## src/rtl/hazard_unit.sv

```systemverilog
// hazard_unit: hazard, stall and forwarding controller for the in-order hart.
// Compares the instruction in ID against every back-end stage. A per-stage
// bubble mask keeps bubbles out of the comparison. Produces combinational
// stalls and registered per-operand forwarding selects.
// Optional feature macro: HZ_BRANCH_FW_EN. When it is defined, branch, jalr
// and store operands forward normally. When it is undefined, any match by
// those consumers stalls until the producer has retired.
module hazard_unit #(
    parameter int NBE    = 3,
    parameter int LD_STG = 2,
    parameter int SW     = (NBE > 2) ? $clog2(NBE) : 1
) (
    input  logic              clk,
    input  logic              rst_n,
    input  logic [31:0]       ir_id,
    input  logic [NBE*32-1:0] ir_be,
    input  logic              bus_busy,
    input  logic              amo_req,
    input  logic              amo_ack,
    output logic              stall_if,
    output logic              stall_fe,
    output logic [NBE-1:0]    stall_be,
    output logic              fw_a_en,
    output logic [SW-1:0]     fw_a_sel,
    output logic              fw_b_en,
    output logic [SW-1:0]     fw_b_sel
);

    localparam logic [6:0] OP_R      = 7'b0110011;
    localparam logic [6:0] OP_RW     = 7'b0111011;
    localparam logic [6:0] OP_LOAD   = 7'b0000011;
    localparam logic [6:0] OP_STORE  = 7'b0100011;
    localparam logic [6:0] OP_BRANCH = 7'b1100011;
    localparam logic [6:0] OP_JALR   = 7'b1100111;
    localparam logic [6:0] OP_LUI    = 7'b0110111;
    localparam logic [6:0] OP_AUIPC  = 7'b0010111;
    localparam logic [6:0] OP_JAL    = 7'b1101111;

    // rs1 carries immediate bits for the U/J formats
    function automatic logic uses_rs1(input logic [6:0] op);
        return !(op == OP_LUI || op == OP_AUIPC || op == OP_JAL);
    endfunction

    function automatic logic uses_rs2(input logic [6:0] op);
        return (op == OP_R || op == OP_RW || op == OP_BRANCH || op == OP_STORE);
    endfunction

    // Branch, jalr and store resolve in EX without a forwarding path
    function automatic logic is_ctl_consumer(input logic [6:0] op);
        return (op == OP_BRANCH || op == OP_JALR || op == OP_STORE);
    endfunction

    logic           stall_all;
    logic           hz;
    logic [NBE-1:0] bub;

    logic [6:0]     id_op;
    logic [4:0]     id_rs1;
    logic [4:0]     id_rs2;
    logic           use_a;
    logic           use_b;

    logic [NBE-1:0] prod_vld;
    logic [NBE-1:0] prod_late;
    logic [4:0]     prod_rd [NBE];

    logic           a_match;
    logic [SW-1:0]  a_k;
    logic           a_late;
    logic           b_match;
    logic [SW-1:0]  b_k;
    logic           b_late;

    logic [9:0]        unused_id_bits;
    logic [NBE*20-1:0] unused_be_hi;

    assign id_op  = ir_id[6:0];
    assign id_rs1 = ir_id[19:15];
    assign id_rs2 = ir_id[24:20];
    assign use_a  = uses_rs1(id_op);
    assign use_b  = uses_rs2(id_op);

    assign unused_id_bits = {ir_id[31:25], ir_id[14:12]};

    assign stall_all = !rst_n || bus_busy || (amo_req && !amo_ack);

    // Decode each back-end stage into a producer record (valid, rd, late load)
    always_comb begin
        for (int k = 0; k < NBE; k++) begin
            prod_rd[k]   = ir_be[k*32+7 +: 5];
            prod_vld[k]  = !bub[k]
                           && ir_be[k*32 +: 7] != OP_BRANCH
                           && ir_be[k*32 +: 7] != OP_STORE
                           && ir_be[k*32+7 +: 5] != 5'd0;
            prod_late[k] = (ir_be[k*32 +: 7] == OP_LOAD) && (k < LD_STG);
            unused_be_hi[k*20 +: 20] = ir_be[k*32+12 +: 20];
        end
    end

    // Youngest matching producer per operand: scan oldest to youngest, last hit wins
    always_comb begin
        a_match = 1'b0;
        a_k     = '0;
        a_late  = 1'b0;
        b_match = 1'b0;
        b_k     = '0;
        b_late  = 1'b0;
        for (int k = NBE - 1; k >= 0; k--) begin
            if (prod_vld[k] && prod_rd[k] == id_rs1) begin
                a_match = 1'b1;
                a_k     = SW'(k);
                a_late  = prod_late[k];
            end
            if (prod_vld[k] && prod_rd[k] == id_rs2) begin
                b_match = 1'b1;
                b_k     = SW'(k);
                b_late  = prod_late[k];
            end
        end
    end

    // Hazard: a used operand whose youngest producer cannot be forwarded yet
    always_comb begin
        hz = (use_a && a_match && a_late) || (use_b && b_match && b_late);
`ifndef HZ_BRANCH_FW_EN
        if (is_ctl_consumer(id_op) && ((use_a && a_match) || (use_b && b_match))) begin
            hz = 1'b1;
        end
`endif
    end

    assign stall_fe = stall_all || hz;
    assign stall_if = stall_fe || amo_req;
    assign stall_be = {NBE{stall_all}} | bub;

    // Bubble mask: a held ID injects a bubble into EX; global stalls freeze it
    always_ff @(posedge clk) begin
        if (!rst_n) begin
            bub <= '1;
        end else if (!stall_all) begin
            bub <= {bub[NBE-2:0], hz};
        end
    end

    // Forwarding selects for the instruction about to enter EX
    always_ff @(posedge clk) begin
        if (!rst_n) begin
            fw_a_en  <= 1'b0;
            fw_a_sel <= '0;
            fw_b_en  <= 1'b0;
            fw_b_sel <= '0;
        end else if (!stall_all) begin
            if (hz) begin
                fw_a_en <= 1'b0;
                fw_b_en <= 1'b0;
            end else begin
                fw_a_en <= a_match;
                fw_b_en <= b_match;
                if (a_match) begin
                    fw_a_sel <= a_k;
                end
                if (b_match) begin
                    fw_b_sel <= b_k;
                end
            end
        end
    end

endmodule

```

## config.mk

```make
export PLATFORM = ihp-sg13g2
export DESIGN_NAME = hazard_unit
export DESIGN_NICKNAME = d
export VERILOG_FILES = /design/src/rtl/hazard_unit.sv
export SDC_FILE = /design/constraint.sdc
export NUM_CORES = 1
export LEC_CHECK = 0
export BUFFER_PORTS_ARGS = -buffer_cell sg13g2_buf_2
export CORE_MARGIN = 18
export CORE_UTILIZATION = 34
export DETAILED_ROUTE_END_ITERATION = 7
export GPL_ROUTABILITY_DRIVEN = 0
export GPL_TIMING_DRIVEN = 0
export PLACE_DENSITY = 0.79
export SYNTH_ARGS = -nofsm -noshare
export SYNTH_HDL_FRONTEND = slang
export SYNTH_SLANG_ARGS = --single-unit
```

## constraint.sdc

```tcl
create_clock -name clk -period 2.3 [get_ports clk]
set_input_delay 0.69 -clock clk [delete_from_list [all_inputs] [get_ports clk]]
set_output_delay 0.69 -clock clk [all_outputs]
set_load 0.02 [all_outputs]
```

==> results.md, run 1 <==
Power and ir drop:
- The leakage power figure is 0.172 uW.
- The post-layout total power is 476 uW.
- Power spread over the standard cell area amounts to 135 nW/um^2.
- Across the VDD grid, the largest voltage drop is 2830 uV.

Synth:
- The count of yosys warnings during synthesis is 1.
- Yosys attributes the largest share of cell area to sg13g2_dfrbpq_1 (22%), sg13g2_xnor2_1 (21%), sg13g2_nand2_1 (5.7%).
- The commonest register cell after synthesis is sg13g2_dfrbpq_1.
- Of the post-synthesis cell area, the dominant cell type holds 21.7%.
- After synthesis the netlist holds a flip-flop and latch count of 9.
- The part of the Yosys area used for sequential elements is 21.7%.
- Yosys instantiated no cell more often than sg13g2_xnor2_1.
- In the synthesized netlist, the number of instances is 155.
- The cell type with the highest aggregate area in the netlist is sg13g2_dfrbpq_1.
- The commonest cells after synthesis are sg13g2_xnor2_1 (30), sg13g2_nand2_1 (16), sg13g2_nand3_1 (11), sg13g2_nor4_1 (10).
- After synthesis, the mean cell area works out to 13.1 um^2.
- The post-synthesis cell type count is 30.
- In this run the cell area of the synthesized design comes to 2030 um^2.

STA:
- After layout, the worst setup slack is -0.342 ns.
- The count of final hold-check violations is 0.
- The tightest slew margin relative to the limit is 88.6%.
- For the pin with the worst max-slew slack, the measured transition is 0.285 ns.
- The highest attainable clock frequency is 378 MHz.
- The count of final max-slew check failures is 0.
- Setup repair after global routing could not meet its margin everywhere.
- The final critical-path required period is 2.64 ns.
- The final-report setup violation count is 3.
- The share of the cycle needed by the critical path after routing is 115%.
- The max-fanout violation count is 0.
- The worst setup skew after layout is 0.00463 ns.

Routing:
- The pre-antenna-repair detailed-routing pass consisted of 4 iterations.
- Dividing the detail-routed via count by the number of cells gives 5.77.
- Wire segments on Metal3 add up to 2.73 mm in the final route.
- The Metal2 wire length is 3.73 mm.
- The detailed router finished its first iteration with 149 violations.
- The DRC violation count after routing is 0.
- The routed design uses 749 um of Metal4 wire.
- The aggregate routed wire length is 7.21 mm.
- The overall via count from detail_route is 1620.
- The uppermost layer routed is Metal4.
- In this run the remaining antenna-violating nets after routing total 0.
- After detailed routing, the average wire length per cell comes to 25.7 um.

Finish:
- The antenna diode instance count is 0.
- The ratio of cells with drive above 1 in the final layout is 35.9%.
- Relative to the synthesized area, the layout overhead comes to 73.1%.
- The final-layout fill cell count is 306.
- After the flow finishes, the layout carries non-filler instances totaling 281.
- For this run, the post-layout net count is 415.

Floorplanning:
- The height of the die is 113 um.
- For this design the top-level I/O count stands at 144.
- The initial core utilization is 35.0%.
- Measured along the x axis, the die boundary spans 113 um.
- The core area is 5810 um^2.
- The overall die area is 12800 um^2.
- The number of tap instances is 0.
- Row generation in the floorplan step produced 20 rows.

Run:
- Max-cap violations in this run came to 0.

Worst setup path:
- The type of origin of the critical path is an input port.
- On the worst path, the slowest cell contributes a delay of 0.19 ns.
- The kind of cell adding the most delay to the critical path is simple AND/OR/NAND/NOR gates.
- The data required time of the worst path is 1.61 ns.
- The critical path goes through buf_16, buf_4, nor4_2, nor2b_2, or4_1, buf_1, and4_1, or3_2, and2_2, buf_8, inv_8, buf_8.
- The critical path's slowest cell is sg13g2_nor2b_2.
- The worst path arrival time is 1.95 ns.
- The setup slack on the worst flop-to-flop path is 0.25 ns.
- The worst-path maximum fanout is 5.
- The worst flop-to-flop path startpoint is bub[0].
- The worst setup path is captured at a primary output.
- The worst register-to-register path ends at fw_b_sel[0].
- The most numerous cell type found on the critical path is sg13g2_buf_8.
- The worst reg2reg path depth is 21.
- Together, buffers and inverters on the worst path number 6.
- The critical path is of the in2out type.

Global routing:
- The number of global-route vias before repair is 1644.
- The pin count of the biggest net entering global routing is 8.
- The initial antenna violation count is 0.
- The first-pass GRT wire length is 10.9 mm.
- For this run the aggregate overflow at the end of global routing stands at 0.
- The global-route usage over all layers is 7.79%.

Clock tree:
- The tree is rooted in a sg13g2_buf_4.
- The number of levels the H-tree was split into is 1.
- The clock network latency to the later pin of the worst-skew pair is 0.17 ns.
- Clock tree synthesis found a total of 9 sinks.
- Counting along the longest clock path gives a buffer depth of 2.
- The CTS tree is built.
- The total CTS buffers is 3.
- After clock tree synthesis, the clock-pin slew on the worst setup and hold paths is 0.04 ns.

Hold path:
- The worst hold endpoint is fw_b_en.
- The worst min-delay path class is reg2reg.
- The worst hold path passes through 2 cells.
- The worst hold path begins at fw_b_en.

Run status:
- The flow ran to the end, but the final reports show violations.
- The final reports fail on setup timing.

Placed design:
- Buffers placed on the I/O ports in this run total 67.
- The number of placed instances, taps included is 230.
- The wire-length estimate of the detail-placed layout is 4.79 mm.
## layout make-up
type	count	area [um^2]	area share [%]
clock inverter	1	5.44	0.155
sequential	9	441	12.5
buffer	1	14.5	0.413
timing repair buffer	114	1280	36.4
inverter	10	67.1	1.91
clock buffer	3	43.5	1.24
tie	9	65.3	1.86
multi-input combinational	134	1600	45.4
## what timing repair did
| action | in CTS | in global routing |
|---|---|---|
| hold buffers | 0 | 0 |
| setup buffers | 52 | 11 |
| hold endpoints to repair | 0 | 0 |
| pin swaps | 17 | 20 |
| endpoints found under the setup margin | 2 | 4 |
| gates resized for setup | 17 | 23 |
| gates cloned | 0 | 0 |
## metrics by stage
step | hold WS [ns] | area (um^2) | utilization, % | setup WS [ns] | setup TNS, ns
after detailed placement | 0.297 | 2700 | 46.4 | -0.366 | -0.688
after CTS | 0.314 | 3350 | 57.6 | -0.203 | -0.709
after floorplan | 0.315 | 2090 | - | -0.108 | -0.140
after global placement | 0.289 | 2700 | 46.4 | -0.329 | -0.634
final | 0.312 | 3510 | 60.5 | -0.342 | -0.888
after global routing | 0.330 | 3510 | 60.5 | -0.424 | -1.15
## worst max-delay path by stage
| stage | cells after the start | slack, ns | to | startpoint |
|---|---|---|---|---|
| 4_1_cts | 23 | -0.20 | fw_a_sel[0] | ir_be[3] |
| 3_5_place_dp | 9 | -0.37 | stall_if | ir_be[42] |
| 2_1_floorplan | 7 | -0.11 | stall_if | ir_be[42] |
| 5_1_grt | 11 | -0.42 | stall_if | ir_be[9] |
| 6_report | 12 | -0.34 | stall_fe | ir_be[9] |
| 3_3_place_gp | 9 | -0.33 | stall_if | ir_be[42] |
## cells in the final DEF (no fill, tap or decap), drive strengths merged
cell,instances
buf,118
xnor2,30
nand2,16
nand3,11
inv,11
nor4,11
dfrbpq,9
tiehi,9
nand2b,9
o21ai,7
or4,7
nor3,6
nand3b,4
nor2,4
a221oi,4
a21oi,4
nor2b,4
and4,3
a21o,3
and2,3
or3,3
nand4,2
and3,2
or2,1
## report_power, final
part / switching [uW] / internal, uW
sequential: 1.53 / 209
combinational: 75.5 / 103
clock: 37.2 / 49.1
total: 114 / 361
## kinds of logic after synthesis
logic type / share of synthesized area [%]
and+or+nand+nor: 43.3
buffers and inverters: 3.49
other: 0.357
xor gates and xnor gates: 21.4
DFF: 21.7
AOI/OAI and AO/OA: 9.65
## routing by layer
metal	up-vias	global-route usage (%)
Metal1	804	-
Metal2	714	21.5
Metal3	102	9.95
Metal4	0	1.37
Metal5	-	0
## worst register-to-register path: stages, from the launching register on
cell and delay [ns]:
sg13g2_dfrbpq_1 0.22, sg13g2_nand3b_1 0.16, sg13g2_buf_1 0.10, sg13g2_buf_1 0.06, sg13g2_buf_1 0.07, sg13g2_buf_1 0.07
sg13g2_buf_2 0.07, sg13g2_buf_2 0.07, sg13g2_buf_2 0.07, sg13g2_buf_1 0.06, sg13g2_buf_1 0.06, sg13g2_buf_1 0.06
sg13g2_buf_1 0.07, sg13g2_buf_1 0.06, sg13g2_buf_1 0.07, sg13g2_buf_2 0.09, sg13g2_buf_8 0.07, sg13g2_buf_8 0.07
sg13g2_nor4_2 0.16, sg13g2_nor3_2 0.06, sg13g2_and3_1 0.09, sg13g2_a21o_1 0.10
## state kept, by name, indices dropped and copies added (netlist names)
register	count
bub	3
fw_b_sel	2
fw_b_en	1
fw_a_sel	2
fw_a_en	1
(Power assumes the default switching activity.)
==> inputs of run 2 (changes only) <==
==> constraint.sdc (replaced) <==
create_clock -name clk -period 2.3 [get_ports clk]
set_input_delay 0.69 -clock clk [delete_from_list [all_inputs] [get_ports clk]]
set_output_delay 0.69 -clock clk [all_outputs]
set_load 0.005 [all_outputs]
==> results.md, run 2 (synthesized netlist as in run 1, its figures left out) <==
Finish:
- The final net count is 413 (-0.48%).
- The number of flip-flops under the largest register name is 3 (unchanged).
- The largest registers in the layout are bub (3), fw_a_sel (2), fw_b_sel (2).
- The register name with the most flops is bub.
- The library cells used most frequently in the layout, excluding fill and tap cells, are sg13g2_buf_2 (59), sg13g2_buf_1 (41), sg13g2_xnor2_1 (30).
- The antenna diode instance count came to 0 (unchanged).
- The area growth from synthesis to layout is 66.9%.
- The design area is 3390 um^2 (-3.6%).
- The library cell used most frequently in the layout, excluding fill and tap cells, is sg13g2_buf_2.
- The ratio of cells with drive above 1 in the final layout is 33.0% (-3.0 points).
- The utilization of the core after routing was 58.4% (-2.2 points).

Floorplanning:
- The initial core utilization is 35.0% (unchanged).
- The overall die area came to 12800 um^2 (unchanged).
- The core area came to 5810 um^2 (unchanged).
- The number of tap instances is 0 (unchanged).
- The height of the die is 113 um (unchanged).
- The die extent in x came to 113 um (unchanged).
- The number of primary I/O pins is 144 (unchanged).
- The cell row count was 20 (unchanged).

Run status:
- The run finished, with violations left.
- The final reports fail on setup timing.

Routing:
- The Metal2 wire length is 3.71 mm (-0.51%).
- The routed via count divided by cell count is 5.75 (-0.28%).
- The uppermost layer routed is Metal4.
- The overall via count from detail_route is 1604 (-0.99%).
- The wire length on Metal3 is 2.67 mm (-2.3%).
- The DRC violation count after routing is 0 (unchanged).
- The count of nets left with antenna violations after detail routing is 0 (unchanged).
- The average wire per standard cell is 25.7 um (about the same).
- The routed wire length on Metal4 is 780 um (+4.1%).
- The first-iteration detailed-routing DRC count is 151 (+1.3%).
- The first-pass iteration count of the detailed router was 4 (unchanged).
- The aggregate routed wire length is 7.16 mm (-0.75%).

Run:
- The max-capacitance violation count is 0 (unchanged).

Worst setup path:
- The number of buffers and inverters on the critical path is 2 (-4).
- Traced cell by cell, the critical path runs through buf_2, xnor2_1, nand3_1, or4_1, a221oi_1, or3_2, and2_2, nand2b_1, buf_2.
- The data required time of the worst path is 1.61 ns (about the same).
- The critical path's slowest cell is sg13g2_or4_1.
- The cell repeated most along the worst path is sg13g2_buf_2.
- The type of origin of the critical path is an input port.
- The category of the worst setup path capture point is a primary output.
- The worst flop-to-flop path startpoint is bub[0].
- The worst-path maximum fanout is 4 (-1).
- The worst path arrival time is 1.91 ns (-0.04 ns).
- The maximum cell stage delay along the critical path is 0.24 ns (+0.05 ns).
- The source of the critical timing path is ir_be[8].
- The cell family contributing the most delay on the critical path is simple AND/OR/NAND/NOR gates.
- The critical path in this run is classified as in2out.

STA:
- The count of final max-slew check failures is 0 (unchanged).
- The tightest slew margin relative to the limit is 88.7% (about the same).
- The actual slew at the worst max-slew pin is 0.284 ns (-0.00126 ns).
- The worst setup skew after layout was 0.00305 ns (-0.00158 ns).
- The count of final hold-check violations came to 0 (unchanged).
- The final critical-path required period is 2.60 ns (-0.0430 ns).
- The final-report setup violation count was 3 (unchanged).
- The highest attainable clock frequency is 385 MHz (+1.7%).
- The max-fanout violation count is 0 (unchanged).
- The worst hold margin is 0.309 ns (-0.00374 ns).
- The minimum setup slack in the final design is -0.299 ns (+0.0430 ns).
- Setup repair after global routing could not meet its margin everywhere.
- The share of the cycle needed by the critical path after routing is 113% (-1.9 points).

Clock tree:
- The clock network latency to the later pin of the worst-skew pair is 0.17 ns (about the same).
- The hold-fix buffer count after cts was 0 (unchanged).
- The number of levels the H-tree was split into was 1 (unchanged).
- The CTS tree is built.
- The cell sitting at the root of the clock tree is a sg13g2_buf_4.
- The clock-pin slew reported for the worst setup and hold paths after clock tree synthesis is 0.04 ns (about the same).
- The total CTS buffers was 3 (unchanged).
- The count of clock tree sinks came to 9 (unchanged).
- The number of buffers on the longest clock path is 2 (unchanged).

Global routing:
- The first-pass GRT wire length was 10.7 mm (-1.6%).
- The initial antenna violation count was 0 (unchanged).
- The pin count of the biggest net entering global routing is 8 (unchanged).
- The final global-route overflow total is 0 (unchanged).
- The global-route usage over all layers is 7.62% (-0.16 points).
- The number of global-route vias before repair is 1630 (-0.85%).

Power and ir drop:
- The leakage power figure was 0.177 uW (+3.1%).
- The post-layout total power is 457 uW (-3.9%).
- The worst ir drop on vdd is 1030 uV (-64%).
- The power density normalized to cell area is 135 nW/um^2 (-0.39%).

Hold path:
- In this run the most critical hold path is launched from fw_b_en.
- The worst hold path belongs to the class reg2reg.

Placed design:
- The post-detailed-placement half-perimeter wirelength came to 4.79 mm (unchanged).
- The worst setup timing slack at the placement stage is -0.346 ns (+0.0205 ns).
- The count of buffers from port buffering is 67 (unchanged).
- The area of placed instances is 2700 um^2 (unchanged).
[run 2: metrics by stage]
stage | setup TNS, ns | instances
floorplan | -0.0505 | 163
global placement | -0.593 | 230
detailed placement | -0.647 | 230
CTS | -0.618 | 284
global route | -1.07 | 279
finish | -0.818 | 279
[run 2: final cells by class]
| class | count | area [um^2] |
|---|---|---|
| fillers | 311 | 2420 |
| multi-input cells | 134 | 1590 |
| repair buffers | 112 | 1170 |
| flip-flops and latches | 9 | 441 |
| tie cells | 9 | 65.3 |
| inverters | 10 | 56.2 |
| clock buffers | 3 | 43.5 |
| plain buffers | 1 | 14.5 |
| clock inverters | 1 | 5.44 |
[run 2: final timing paths]
check | end | slack, ns | cells past startpoint
worst max-delay path | stall_if | -0.30 | 9
worst min-delay path | fw_b_en | 0.31 | 2
worst max register to register | fw_b_sel[0] | 0.24 | 21
worst min register to register | fw_b_en | 0.31 | 2
[run 2: where the power goes]
part           total [uW]  internal (uW)  switching [uW]
clock                85.3           49.1            36.0
combinational         161           90.6            70.2
sequential            211            209            1.82
[run 2: worst min-delay path, stage by stage (launching register included)]
cell and delay, ns:
sg13g2_dfrbpq_1 0.18, sg13g2_nand2_1 0.04, sg13g2_a21oi_1 0.06
[run 2: layer usage]
| layer | track usage, % | vias to the layer above |
|---|---|---|
| Metal2 | 20.6 | 696 |
| Metal4 | 1.75 | 0 |
| Metal5 | 0 | - |
| Metal3 | 9.80 | 104 |
| Metal1 | - | 804 |
[run 2: what timing repair did]
action / in CTS / in global routing
setup buffers: 50 / 11
resized for setup: 17 / 10
pin swaps: 18 / 13
endpoints found under the setup margin: 2 / 4
